### config.mk
export PLATFORM = asap7
export DESIGN_NAME = stream_framer
export DESIGN_NICKNAME = d
export VERILOG_FILES = /design/src/rtl/stream_framer.sv
export SDC_FILE = /design/constraint.sdc
export NUM_CORES = 1
export LEC_CHECK = 0
export ABC_AREA = 0
export BUFFER_PORTS_ARGS = -buffer_cell BUFx4_ASAP7_75t_R
export CAP_MARGIN = 40
export CORE_MARGIN = 1
export CORE_UTILIZATION = 40
export CORNER = BC
export CTS_CLUSTER_DIAMETER = 5
export DETAILED_ROUTE_END_ITERATION = 7
export GPL_TIMING_DRIVEN = 0
export PLACE_DENSITY = 0.59
export SETUP_SLACK_MARGIN = 50.0
export SLEW_MARGIN = 20
export SYNTH_ARGS = -nofsm -noshare
export SYNTH_HDL_FRONTEND = slang
export SYNTH_SLANG_ARGS = --single-unit
### constraint.sdc
# times in ps, capacitances in fF
create_clock -name clk -period 200 [get_ports clk]
set_input_delay 10 -clock clk [delete_from_list [all_inputs] [get_ports clk]]
set_output_delay 10 -clock clk [all_outputs]
set_load 0.5 [all_outputs]
### src/rtl/stream_framer.sv
// Frames a raw valid/sync pixel stream into the pipeline's fixed-point stream with
// row/frame markers; one-cycle latency, no backpressure.
module stream_framer #(
    parameter int unsigned DATA_WIDTH   = 8,
    parameter int unsigned FRAC_BITS    = 13,
    parameter int unsigned DATA_O_WIDTH = 22,
    parameter int unsigned IMG_WIDTH    = 320,
    parameter int unsigned IMG_HEIGHT   = 240
) (
    input  logic                    clk,
    input  logic                    reset_n,
    input  logic [DATA_WIDTH-1:0]   data_i,
    input  logic                    valid_i,
    input  logic                    sync_i,
    output logic [DATA_O_WIDTH-1:0] data_o,
    output logic                    data_valid_o,
    output logic                    sop_o,
    output logic                    eop_o,
    output logic                    sof_o,
    output logic                    eof_o,
    output logic                    frame_err_o
);

    localparam int unsigned ColW = (IMG_WIDTH > 1) ? $clog2(IMG_WIDTH) : 1;
    localparam int unsigned RowW = (IMG_HEIGHT > 1) ? $clog2(IMG_HEIGHT) : 1;
    localparam logic [ColW-1:0] ColLast = ColW'(IMG_WIDTH - 1);
    localparam logic [RowW-1:0] RowLast = RowW'(IMG_HEIGHT - 1);

    if (DATA_O_WIDTH < DATA_WIDTH + FRAC_BITS + 1) begin : gen_width_check
        $error("stream_framer: DATA_O_WIDTH too small for DATA_WIDTH+FRAC_BITS+1");
    end
    if (IMG_WIDTH < 1 || IMG_HEIGHT < 1) begin : gen_size_check
        $error("stream_framer: image dimensions must be >= 1");
    end

    typedef enum logic {StIdle, StActive} state_e;

    state_e                  state_q, state_d;
    logic [ColW-1:0]         col_q, col_d, col_cur;
    logic [RowW-1:0]         row_q, row_d, row_cur;
    logic [DATA_O_WIDTH-1:0] data_q, data_d;
    logic                    valid_q, valid_d;
    logic                    sop_q, sop_d, eop_q, eop_d;
    logic                    sof_q, sof_d, eof_q, eof_d;
    logic                    err_q, err_d;
    logic                    start, accept, last_col, last_row;

    always_comb begin
        state_d = state_q;
        col_d   = col_q;
        row_d   = row_q;
        data_d  = data_q;
        valid_d = 1'b0;
        sop_d   = 1'b0;
        eop_d   = 1'b0;
        sof_d   = 1'b0;
        eof_d   = 1'b0;
        err_d   = 1'b0;

        // A sync beat always counts as pixel (0,0), whatever state we are in.
        start    = valid_i && sync_i;
        accept   = valid_i && (sync_i || (state_q == StActive));
        col_cur  = start ? '0 : col_q;
        row_cur  = start ? '0 : row_q;
        last_col = (col_cur == ColLast);
        last_row = (row_cur == RowLast);

        if (accept) begin
            valid_d = 1'b1;
            data_d  = DATA_O_WIDTH'({data_i, {FRAC_BITS{1'b0}}});
            sop_d   = (col_cur == '0);
            eop_d   = last_col;
            sof_d   = (col_cur == '0) && (row_cur == '0);
            eof_d   = last_col && last_row;
            err_d   = start && (state_q == StActive);
            if (last_col && last_row) begin
                col_d   = '0;
                row_d   = '0;
                state_d = StIdle;
            end else if (last_col) begin
                col_d   = '0;
                row_d   = row_cur + 1'b1;
                state_d = StActive;
            end else begin
                col_d   = col_cur + 1'b1;
                row_d   = row_cur;
                state_d = StActive;
            end
        end
    end

    always_ff @(posedge clk or negedge reset_n) begin
        if (!reset_n) begin
            state_q <= StIdle;
            col_q   <= '0;
            row_q   <= '0;
            data_q  <= '0;
            valid_q <= 1'b0;
            sop_q   <= 1'b0;
            eop_q   <= 1'b0;
            sof_q   <= 1'b0;
            eof_q   <= 1'b0;
            err_q   <= 1'b0;
        end else begin
            state_q <= state_d;
            col_q   <= col_d;
            row_q   <= row_d;
            data_q  <= data_d;
            valid_q <= valid_d;
            sop_q   <= sop_d;
            eop_q   <= eop_d;
            sof_q   <= sof_d;
            eof_q   <= eof_d;
            err_q   <= err_d;
        end
    end

    assign data_o       = data_q;
    assign data_valid_o = valid_q;
    assign sop_o        = sop_q;
    assign eop_o        = eop_q;
    assign sof_o        = sof_q;
    assign eof_o        = eof_q;
    assign frame_err_o  = err_q;

endmodule

==> summary.md, run 1 <==
## Outcome
• finished clean — status

## Final layout
• 343 — Final nets
• 43.1% — share of layout cells above drive strength 1
• 39.0% — Area Growth Syn to Fin
• 0 — antenna diode count
• 394 — filler-free cell count of the finished design
• BUFx2, BUFx3, DFFASRHQNx1, TIEHIx1, INVx1 — highest-count cells in the layout ignoring fill and taps
• 13.8 um^2 — area of combinational cells with multiple inputs
• 12.1 um^2 — flip-flop and latch area
• BUFx2 — leading cell type in the layout, fill and taps excluded
• 407 — number of filler instances in the final layout

## Routing
• 0 — post-route DRC violation count
• 0 — residual antenna-violating net count after detailed routing
• 633 um — Post-Route WL
• 57 — first-iteration detailed-routing DRC count
• 1.61 um — Routed WL per cell
• 4 — first drt pass iteration count
• 2385 — detailed-route via count
• 316 um — M3 layer wire length in the routed design
• 49 um — routed length on M4
• 244 um — M2 routed wirelength after detailed routing
• 6.05 — Vias/cell

## STA
• 183 ps — clock period minus final worst setup slack
• 108 ps — worst-margin pin slew
• 0 — final-report hold violation count
• 5.47 GHz — achievable frequency
• 0 — number of setup violations in the final report
• 0 — Slew Limit Fails
• 91.3% — share of the clock period used by the worst path after layout
• 2.91 ps — final worst clock skew
• true — setup repair after global routing missed its margin
• 17.3 ps — least setup slack across all paths after layout
• 0 ps — summed negative setup slack over all endpoints
• 66.3% — Rel. slew slack

## Die
• 31 — count of standard-cell rows
• 10.5 um — Die H
• 10.5 um — Chip Width
• 111 um^2 — die area
• 40 — top-level port count
• 71.0 um^2 — floorplan core area
• 40.9% — initial standard-cell utilization of the core

## Synth
• 41.7% — part of the Yosys area used for sequential elements
• 34 — number of distinct library cells after synthesis
• 29.1 um^2 — Netlist Area Pre-Place
• DFFASRHQNx1 — dominant synthesized flop cell
• 1 — Ys Warns
• 0.138 um^2 — average cell area after synthesis
• 100% — async set or reset register ratio after synthesis
• 211 — cell count after synthesis
• DFFASRHQNx1, AO21x1, NOR2x1 — top post-synthesis cells by area
• DFFASRHQNx1 — cell taking the most area after synthesis
• 32 — number of flip-flops and latches in the synthesized netlist
• 41.7% — Synth top area share

## Placement
• 410 um — post-DP HPWL
• 0.539 — global placer's final weighted congestion
• 23 — count of port buffers added during placement
• 16.0 ps — Placement Setup Slack
• 340 — number of placed cells counting well taps

## Clock network
• done — TritonCTS clock tree
• 2 — H-Tree Depth
• BUFx2 — clock root buffer
• 32 — clk sink count
• 2 — buffer levels on the longest clock path
• 38 ps — Clk Latency, worst-skew pair
• 23 ps — Reg clk slew, reported paths
• 5 — CTS Buf Count

## Power
• 35.7% — sequential cell fraction of total power
• 32.6% — share of total power consumed by net switching
• 35.3% — portion of total power attributed to combinational logic
• 29.0% — fraction of power consumed by the clock network
• 0.376 mW — internal power consumption
• 22.4 nW — leak pwr
• 0.00424 V — peak supply drop
• 0.182 mW — Net Switching
• 13800 nW/um^2 — Pwr per Cell Area

## GRT
• 0 — global route overflow
• 2258 — vias in the first global route
• 33 — maximum number of pins on one net before global-route repair
• 1030 um — wire length of the first global-routing pass
• 7.28% — total routing resource utilization after global routing

## Hold path
• sync_i — hold path startpoint
• in2reg — worst min-delay path category

## Worst setup path
• 9 — highest fanout seen on the critical path
• 235 ps — data required time at the worst endpoint
• flop — nature of the critical path startpoint
• 218 ps — endpoint arrival time on the critical path
• reg2reg — CP Class
• col_q[2]$_DFFE_PN0P_ — reg2reg start
• flop — crit path capture type
• col_q[2]$_DFFE_PN0P_ — start point of the critical path
• 17 ps — Reg2Reg Setup Slack

## Run
• 0 — MaxCap Viol Count

-- cell families (layout without fill, tap and decap cells) --
family,Yosys count,in the layout,synth area share [%]
DFF,32,32,41.7
and+or+nand+nor,78,79,26.0
AOI/OAI and AO/OA,41,41,17.9
xor gates and xnor gates,3,3,1.66
buffers and inverters,55,131,12.4
other,2,46,0.301
-- cells in the mapped netlist, types with 6 or more instances --
master       number
BUFx2            21
AND3x1            6
AO21x1           20
AND5x1            7
INVx1            26
DFFASRHQNx1      32
OR4x1             7
OR3x1             6
AND2x2            9
NOR2x1           20
-- cell type report --
| type | instances | share of cell area (%) |
|---|---|---|
| Buffer | 29 | 6.43 |
| Tie cell | 46 | 4.98 |
| Clock inverter | 1 | 0.181 |
| Clock buffer | 7 | 1.66 |
| Tap cell | 62 | 4.48 |
| Multi-Input combinational cell | 123 | 34.2 |
| Timing Repair Buffer | 68 | 15.2 |
| Inverter | 26 | 2.85 |
| Sequential cell | 32 | 30.0 |
-- worst paths after layout --
path                                           to  cells past startpoint
max in group asynchronous    col_q[2]$_DFFE_PN0P_                      3
min in group asynchronous  data_o[20]$_DFFE_PN0P_                      3
setup / recovery             row_q[7]$_DFFE_PN0P_                      6
hold reg to reg            data_o[15]$_DFFE_PN0P_                      2
hold / removal                    sop_o$_DFF_PN0_                      3
setup reg to reg             row_q[7]$_DFFE_PN0P_                      6
-- layer usage --
metal | vias to the layer above | global-route usage (%) | share of wire (%)
M4 | 31 | 2.09 | 7.7
M5 | 0 | 2.07 | 3.5
M7 | - | 0 | 0
M6 | 0 | 0 | 0
M3 | 145 | 14.8 | 50
M2 | 1301 | 16.4 | 39
M1 | 908 | - | -
-- what timing repair did --
item,4_1_cts,5_1_grt
hold buffers,18,0
pin swaps,13,4
setup endpoints to repair,30,25
hold endpoints to repair,40,0
resized for setup,6,1
gates cloned,1,0
setup buffers,25,2
-- sequential cells by signal, indices dropped and copies added (netlist names) --
signal,cells
data_o,8
frame_err_o,1
row_q,8
eop_o,1
sop_o,1
eof_o,1
data_valid_o,1
col_q,9
state_q,1
sof_o,1
-- power by group through the flow --
stage / Combinational (mW) / Clock, mW / Sequential (mW)
3_3_place_gp: 0.145 / 0 / 0.207
4_1_cts: 0.195 / 0.166 / 0.199
2_1_floorplan: 0.108 / 0 / 0.206
5_1_grt: 0.206 / 0.171 / 0.201
3_5_place_dp: 0.145 / 0 / 0.208
6_report: 0.197 / 0.162 / 0.199
-- stage by stage --
| step | util [%] | total power, mW | instance area (um^2) | hold slack, ps |
|---|---|---|---|---|
| 4_1_cts | 56.5 | 0.560 | 40.1 | 4.07 |
| 3_3_place_gp | 49.7 | 0.352 | 35.3 | 21.9 |
| 2_1_floorplan | - | 0.315 | 31.1 | -6.90 |
| 3_5_place_dp | 49.7 | 0.352 | 35.3 | 21.5 |
| 5_1_grt | 56.9 | 0.578 | 40.4 | 4.27 |
| 6_report | 56.9 | 0.558 | 40.4 | 4.87 |
-- worst max-delay path, cell delays in order, from the launching register on --
cell and delay [ps]:
DFFASRHQNx1 45, BUFx6f 15, OR3x1 23, OR4x1 28, BUFx6f 17, OR4x1 31
AO21x1 18
No activity file was read; power rests on OpenSTA's default activity.
==> inputs of run 2 (changes only) <==
--- a/config.mk
+++ b/config.mk
@@ -11,6 +11,7 @@
 export CORE_MARGIN = 1
 export CORE_UTILIZATION = 40
 export CORNER = BC
+export CTS_BUF_LIST = BUFx4_ASAP7_75t_R
 export CTS_CLUSTER_DIAMETER = 5
 export DETAILED_ROUTE_END_ITERATION = 7
 export GPL_TIMING_DRIVEN = 0
==> run 2 against run 1 <==
  * Flip-flop and latch count unchanged
  * Cell count unchanged
  * Global-route usage about the same
  * Total power up 0.16%
  * Worst setup slack better by 2.1 ps
  * Maximum frequency up 1.2%
  * Worst hold slack worse by 1.7 ps
  * Sequential share of layout area unchanged
  * Die area unchanged
  * Design area unchanged
  * Critical path depth unchanged
  * Utilization unchanged
  * Critical path type unchanged
  * Critical endpoint unchanged
  * Highest routed layer unchanged
==> summary.md, run 2 (synthesis results as in run 1) <==
## Outcome
• finished clean — status, unchanged

## Worst setup path
• 218 ps — endpoint arrival time on the critical path, about the same
• DFFASRHQNx1 — slowest CP cell, unchanged
• 43 ps — maximum single-stage delay on the critical path, was 45 ps
• flop — nature of the critical path startpoint, unchanged
• 6 — Worst Reg-to-Reg Cells, unchanged
• 6 — cell depth of the worst setup path, unchanged
• BUFx6f, OR3x1, OR4x1, BUFx6f, OR4x1, AO21x1 — series of cell instances along the critical path, unchanged
• 2 — number of buffers and inverters on the critical path, unchanged
• simple AND/OR/NAND/NOR gates — cell class contributing the biggest share of worst-path delay, unchanged
• 238 ps — data required time at the worst endpoint, was 235 ps
• flop — crit path capture type, unchanged
• reg2reg — CP Class, unchanged
• 9 — highest fanout seen on the critical path, unchanged

## Die
• 10.5 um — Chip Width, unchanged
• 71.0 um^2 — floorplan core area, unchanged
• 40.9% — initial standard-cell utilization of the core, unchanged
• 111 um^2 — die area, unchanged
• 31 — count of standard-cell rows, unchanged
• 10.5 um — Die H, unchanged
• 40 — top-level port count, unchanged

## Clock network
• 16 ps — Reg clk slew, reported paths, was 23 ps
• BUFx4 — clock root buffer, was BUFx2
• 2 — buffer levels on the longest clock path, unchanged
• 41 ps — Clk Latency, worst-skew pair, was 38 ps
• 2 — H-Tree Depth, unchanged
• done — TritonCTS clock tree, unchanged
• 32 — clk sink count, unchanged
• 5 — CTS Buf Count, unchanged

## Routing
• 4 — first drt pass iteration count, unchanged
• 0 — post-route DRC violation count, unchanged
• 0 — residual antenna-violating net count after detailed routing, unchanged
• 1.60 um — Routed WL per cell, was 1.61 um
• 5.92 — Vias/cell, was 6.05
• 66 — first-iteration detailed-routing DRC count, was 57
• 630 um — Post-Route WL, was 633 um
• 2334 — detailed-route via count, was 2385

## Power
• 0.377 mW — internal power consumption, was 0.376 mW
• 35.3% — portion of total power attributed to combinational logic, about the same
• 0.559 mW — Pwr Total, was 0.558 mW
• 35.9% — sequential cell fraction of total power, was 35.7%
• 28.8% — fraction of power consumed by the clock network, was 29.0%
• 32.6% — share of total power consumed by net switching, about the same
• 22.4 nW — leak pwr, about the same
• 0.00372 V — peak supply drop, was 0.00424 V
• 13800 nW/um^2 — Pwr per Cell Area, about the same
• 0.182 mW — Net Switching, about the same

## STA
• 90.3% — share of the clock period used by the worst path after layout, was 91.3%
• true — setup repair after global routing missed its margin, unchanged
• 0 — Slew Limit Fails, unchanged
• 0 — final-report hold violation count, unchanged
• 2.29 ps — final worst clock skew, was 2.91 ps
• 0 ps — summed negative setup slack over all endpoints, unchanged
• 66.6% — Rel. slew slack, was 66.3%
• 181 ps — clock period minus final worst setup slack, was 183 ps
• 107 ps — worst-margin pin slew, was 108 ps
• 19.5 ps — least setup slack across all paths after layout, was 17.3 ps
• 5.54 GHz — achievable frequency, was 5.47 GHz
• 3.16 ps — final-layout worst hold slack, was 4.87 ps
• 0 — number of setup violations in the final report, unchanged

## Placement
• 410 um — post-DP HPWL, unchanged
• 16.0 ps — Placement Setup Slack, unchanged
• 0.539 — global placer's final weighted congestion, unchanged
• 340 — number of placed cells counting well taps, unchanged
• 23 — count of port buffers added during placement, unchanged
• 35.3 um^2 — DP Area, unchanged

## Final layout
• 39.0% — Area Growth Syn to Fin, unchanged
• 56.9% — final design utilization, unchanged
• BUFx2 — leading cell type in the layout, fill and taps excluded, unchanged
• BUFx2, BUFx3, DFFASRHQNx1, TIEHIx1, BUFx4 — highest-count cells in the layout ignoring fill and taps, was BUFx2, BUFx3, DFFASRHQNx1, TIEHIx1, INVx1
• 9 — flip-flop count of the largest register, all copies and words added, unchanged
• 43.1% — share of layout cells above drive strength 1, unchanged
• 0 — antenna diode count, unchanged
• col_q — register with the most flip-flops, unchanged
• 394 — filler-free cell count of the finished design, unchanged
• 40.4 um^2 — summed area of non-filler cells in the final layout, unchanged
• 343 — Final nets, unchanged

## Run
• 0 — MaxCap Viol Count, unchanged

## GRT
• 2259 — vias in the first global route, was 2258
• 7.30% — total routing resource utilization after global routing, was 7.28%
• 33 — maximum number of pins on one net before global-route repair, unchanged
• 1040 um — wire length of the first global-routing pass, was 1030 um
• 0 — global route overflow, unchanged

## Hold path
• in2reg — worst min-delay path category, unchanged
• 3 — Worst Hold Depth, unchanged

## run 2: changes by cell type in the layout (fill, tap and decap cells not counted), sizes merged
cell / delta
BUF: -1
INV: +1
## run 2: final cells by class
class                      count  area, um^2
tie                           46        2.01
sequential                    32        12.1
buffer                        29        2.60
timing repair buffer          68        6.14
fill                         405        30.6
multi-input combinational    123        13.8
clock inverter                 2       0.131
tap                           62        1.81
clock buffer                   6       0.612
inverter                      26        1.15
## run 2: final timing paths
kind	from	endpoint	slack (ps)
worst min-delay path	sync_i	sop_o$_DFF_PN0_	3
worst max-delay path	col_q[2]$_DFFE_PN0P_	row_q[7]$_DFFE_PN0P_	19
worst min register to register	data_o[15]$_DFFE_PN0P_	data_o[15]$_DFFE_PN0P_	53
min in group asynchronous	reset_n	data_o[20]$_DFFE_PN0P_	12
worst max register to register	col_q[2]$_DFFE_PN0P_	row_q[7]$_DFFE_PN0P_	19
max in group asynchronous	reset_n	col_q[3]$_DFFE_PN0P_	165
## run 2: what timing repair did
action / in CTS / in global routing
setup endpoints to repair: 29 / 22
hold buffers: 18 / 0
hold endpoints to repair: 40 / 0
resized for setup: 6 / 1
gates cloned: 1 / 0
pin swaps: 13 / 5
setup buffers: 25 / 2
## run 2: routing by layer
metal  track usage, %  share of wire, %  wire length, um
M2               16.6                40              249
M3               14.7                50              312
M4               2.09               7.3               46
M5               2.18               3.3               21
M6                  0                 0                0
M7                  0                 0                0
## run 2: power by group through the flow
stage               logic (mW)  registers (mW)  clock network [mW]
floorplan                0.108           0.206                   0
global placement         0.145           0.207                   0
detailed placement       0.145           0.208                   0
CTS                      0.195           0.200               0.165
global route             0.206           0.202               0.171
finish                   0.197           0.201               0.161
## run 2: worst register-to-register path, stage delays in order, from the launching register on
cell,delay (ps)
DFFASRHQNx1,43
BUFx6f,15
OR3x1,23
OR4x1,28
BUFx6f,17
OR4x1,32
AO21x1,18
==> inputs of run 3 (changes only) <==
--- a/config.mk
+++ b/config.mk
@@ -16,6 +16,7 @@
 export DETAILED_ROUTE_END_ITERATION = 7
 export GPL_TIMING_DRIVEN = 0
 export PLACE_DENSITY = 0.59
+export REMOVE_ABC_BUFFERS = 1
 export SETUP_SLACK_MARGIN = 50.0
 export SLEW_MARGIN = 20
 export SYNTH_ARGS = -nofsm -noshare
==> run 3 against run 2 <==
  * Cell count down 5.8%
  * Sequential share of layout area up 1.7 points
  * Design area is 5.2% lower
  * Total power down 3.1%
  * Clock power about the same
  * Critical path type unchanged
  * Highest routed layer unchanged
  * First-iteration DRC count decreased by 4.5%
  * Via count fell by 1.7%
==> summary.md, run 3 (synthesis results as in run 1) <==
## Placement
• 25 — count of port buffers added during placement, was 23
• 0.508 — global placer's final weighted congestion, was 0.539
• 373 um — post-DP HPWL, was 410 um
• 32.9 um^2 — DP Area, was 35.3 um^2

## Hold path
• in2reg — worst min-delay path category, unchanged

## Clock network
• 5 — CTS Buf Count, unchanged
• done — TritonCTS clock tree, unchanged
• 17 ps — Reg clk slew, reported paths, was 16 ps
• BUFx4 — clock root buffer, unchanged
• 2 — buffer levels on the longest clock path, unchanged
• 32 — clk sink count, unchanged
• 2 — H-Tree Depth, unchanged
• 41 ps — Clk Latency, worst-skew pair, about the same

## Die
• 71.0 um^2 — floorplan core area, unchanged
• 40 — top-level port count, unchanged
• 10.5 um — Die H, unchanged
• 10.5 um — Chip Width, unchanged
• 31 — count of standard-cell rows, unchanged
• 40.9% — initial standard-cell utilization of the core, unchanged
• 111 um^2 — die area, unchanged

## Worst setup path
• simple AND/OR/NAND/NOR gates — cell class contributing the biggest share of worst-path delay, unchanged
• 238 ps — data required time at the worst endpoint, about the same
• 211 ps — endpoint arrival time on the critical path, was 218 ps
• flop — nature of the critical path startpoint, unchanged
• 45 ps — maximum single-stage delay on the critical path, was 43 ps
• OR3x2, OR5x1, OR2x2, AO33x2 — series of cell instances along the critical path, was BUFx6f, OR3x1, OR4x1, BUFx6f, OR4x1, AO21x1
• 4 — highest fanout seen on the critical path, was 9
• reg2reg — CP Class, unchanged
• DFFASRHQNx1 — slowest CP cell, unchanged
• flop — crit path capture type, unchanged
• 0 — number of buffers and inverters on the critical path, was 2

## STA
• 0 — number of setup violations in the final report, unchanged
• 173 ps — clock period minus final worst setup slack, was 181 ps
• 5.77 GHz — achievable frequency, was 5.54 GHz
• 4.59 ps — final-layout worst hold slack, was 3.16 ps
• 0 — Slew Limit Fails, unchanged
• 2.88 ps — final worst clock skew, was 2.29 ps
• 86.7% — share of the clock period used by the worst path after layout, was 90.3%
• true — setup repair after global routing missed its margin, unchanged
• 0 — final-report hold violation count, unchanged
• 110 ps — worst-margin pin slew, was 107 ps
• 65.6% — Rel. slew slack, was 66.6%

## GRT
• 999 um — wire length of the first global-routing pass, was 1040 um
• 2132 — vias in the first global route, was 2259
• 0 — global route overflow, unchanged
• 33 — maximum number of pins on one net before global-route repair, unchanged
• 7.01% — total routing resource utilization after global routing, was 7.30%

## Power
• 0.361 mW — internal power consumption, was 0.377 mW
• 14200 nW/um^2 — Pwr per Cell Area, was 13800 nW/um^2
• 0.542 mW — Pwr Total, was 0.559 mW
• 33.3% — share of total power consumed by net switching, was 32.6%
• 0.180 mW — Net Switching, was 0.182 mW
• 37.1% — sequential cell fraction of total power, was 35.9%
• 29.5% — fraction of power consumed by the clock network, was 28.8%
• 0.00430 V — peak supply drop, was 0.00372 V
• 33.4% — portion of total power attributed to combinational logic, was 35.3%
• 19.7 nW — leak pwr, was 22.4 nW

## Final layout
• 0 — antenna diode count, unchanged
• 9 — flip-flop count of the largest register, all copies and words added, unchanged
• col_q — register with the most flip-flops, unchanged
• 31.7% — Area Growth Syn to Fin, was 39.0%
• 39.2% — share of layout cells above drive strength 1, was 43.1%
• DFFASRHQNx1, TIEHIx1, BUFx4 — highest-count cells in the layout ignoring fill and taps, was BUFx2, BUFx3, DFFASRHQNx1, TIEHIx1, BUFx4
• 320 — Final nets, was 343
• 378 — number of filler instances in the final layout, was 405
• 38.3 um^2 — summed area of non-filler cells in the final layout, was 40.4 um^2

## Routing
• 2295 — detailed-route via count, was 2334
• 63 — first-iteration detailed-routing DRC count, was 66
• 1.66 um — Routed WL per cell, was 1.60 um
• 0 — residual antenna-violating net count after detailed routing, unchanged
• 3 — first drt pass iteration count, was 4
• 6.19 — Vias/cell, was 5.92
• 617 um — Post-Route WL, was 630 um
• 0 — post-route DRC violation count, unchanged

## Outcome
• finished clean — status, unchanged

## Run
• 0 — MaxCap Viol Count, unchanged

## run 3: timing repair
| action | CTS | global route |
|---|---|---|
| gates resized for setup | 8 | 3 |
| endpoints found under the setup margin | 30 | 19 |
| setup buffers | 23 | 5 |
| cloned | 3 | 0 |
| endpoints found under the hold margin | 41 | 0 |
| hold buffers | 19 | 0 |
| pin swaps | 22 | 18 |
## run 3: layer usage
layer / part of all wire, % / vias to the layer above / wire length [um] / track usage, %
M5: 3.2 / 0 / 20 / 1.61
M2: 38 / 1261 / 233 / 15.9
M6: 0 / 0 / 0 / 0
M1: - / 867 / - / -
M3: 51 / 136 / 312 / 14.5
M7: 0 / - / 0 / 0
M4: 8.1 / 31 / 50 / 1.95
## run 3: stage by stage
stage                     util, %  setup slack [ps]  TNS, ps  std cells
after CTS                    53.2              27.1        0        366
after detailed placement     46.3             -40.5     -204        313
after global routing         53.9              24.6        0        371
after floorplan                 -             -17.9    -33.6        226
after global placement       46.3             -41.5     -224        313
final                        53.9              26.6        0        371
## run 3: worst paths after layout
check	slack (ps)	start	end	cells past startpoint
max	27	col_q[2]$_DFFE_PN0P_	col_q[6]$_DFFE_PN0P_	4
min	5	valid_i	sop_o$_DFF_PN0_	2
max reg2reg	27	col_q[2]$_DFFE_PN0P_	col_q[6]$_DFFE_PN0P_	4
min reg2reg	54	data_o[16]$_DFFE_PN0P_	data_o[16]$_DFFE_PN0P_	2
max in group asynchronous	168	reset_n	data_o[13]$_DFFE_PN0P_	3
min in group asynchronous	13	reset_n	state_q$_DFFE_PN0P_	3
## run 3: power groups by stage
stage	Clock (mW)	Sequential, mW	Combinational (mW)
floorplan	0	0.213	0.0763
global placement	0	0.216	0.114
detailed placement	0	0.217	0.114
CTS	0.163	0.201	0.174
global route	0.169	0.202	0.189
finish	0.160	0.201	0.181
## run 3: layout make-up
type / count / area (um^2) / share of cell area, %
tie: 46 / 2.01 / 5.26
multi-input combinational: 125 / 14.0 / 36.5
sequential: 32 / 12.1 / 31.7
inverter: 26 / 1.15 / 3.01
clock inverter: 2 / 0.131 / 0.343
tap: 62 / 1.81 / 4.72
clock buffer: 6 / 0.612 / 1.60
timing repair buffer: 72 / 6.44 / 16.8
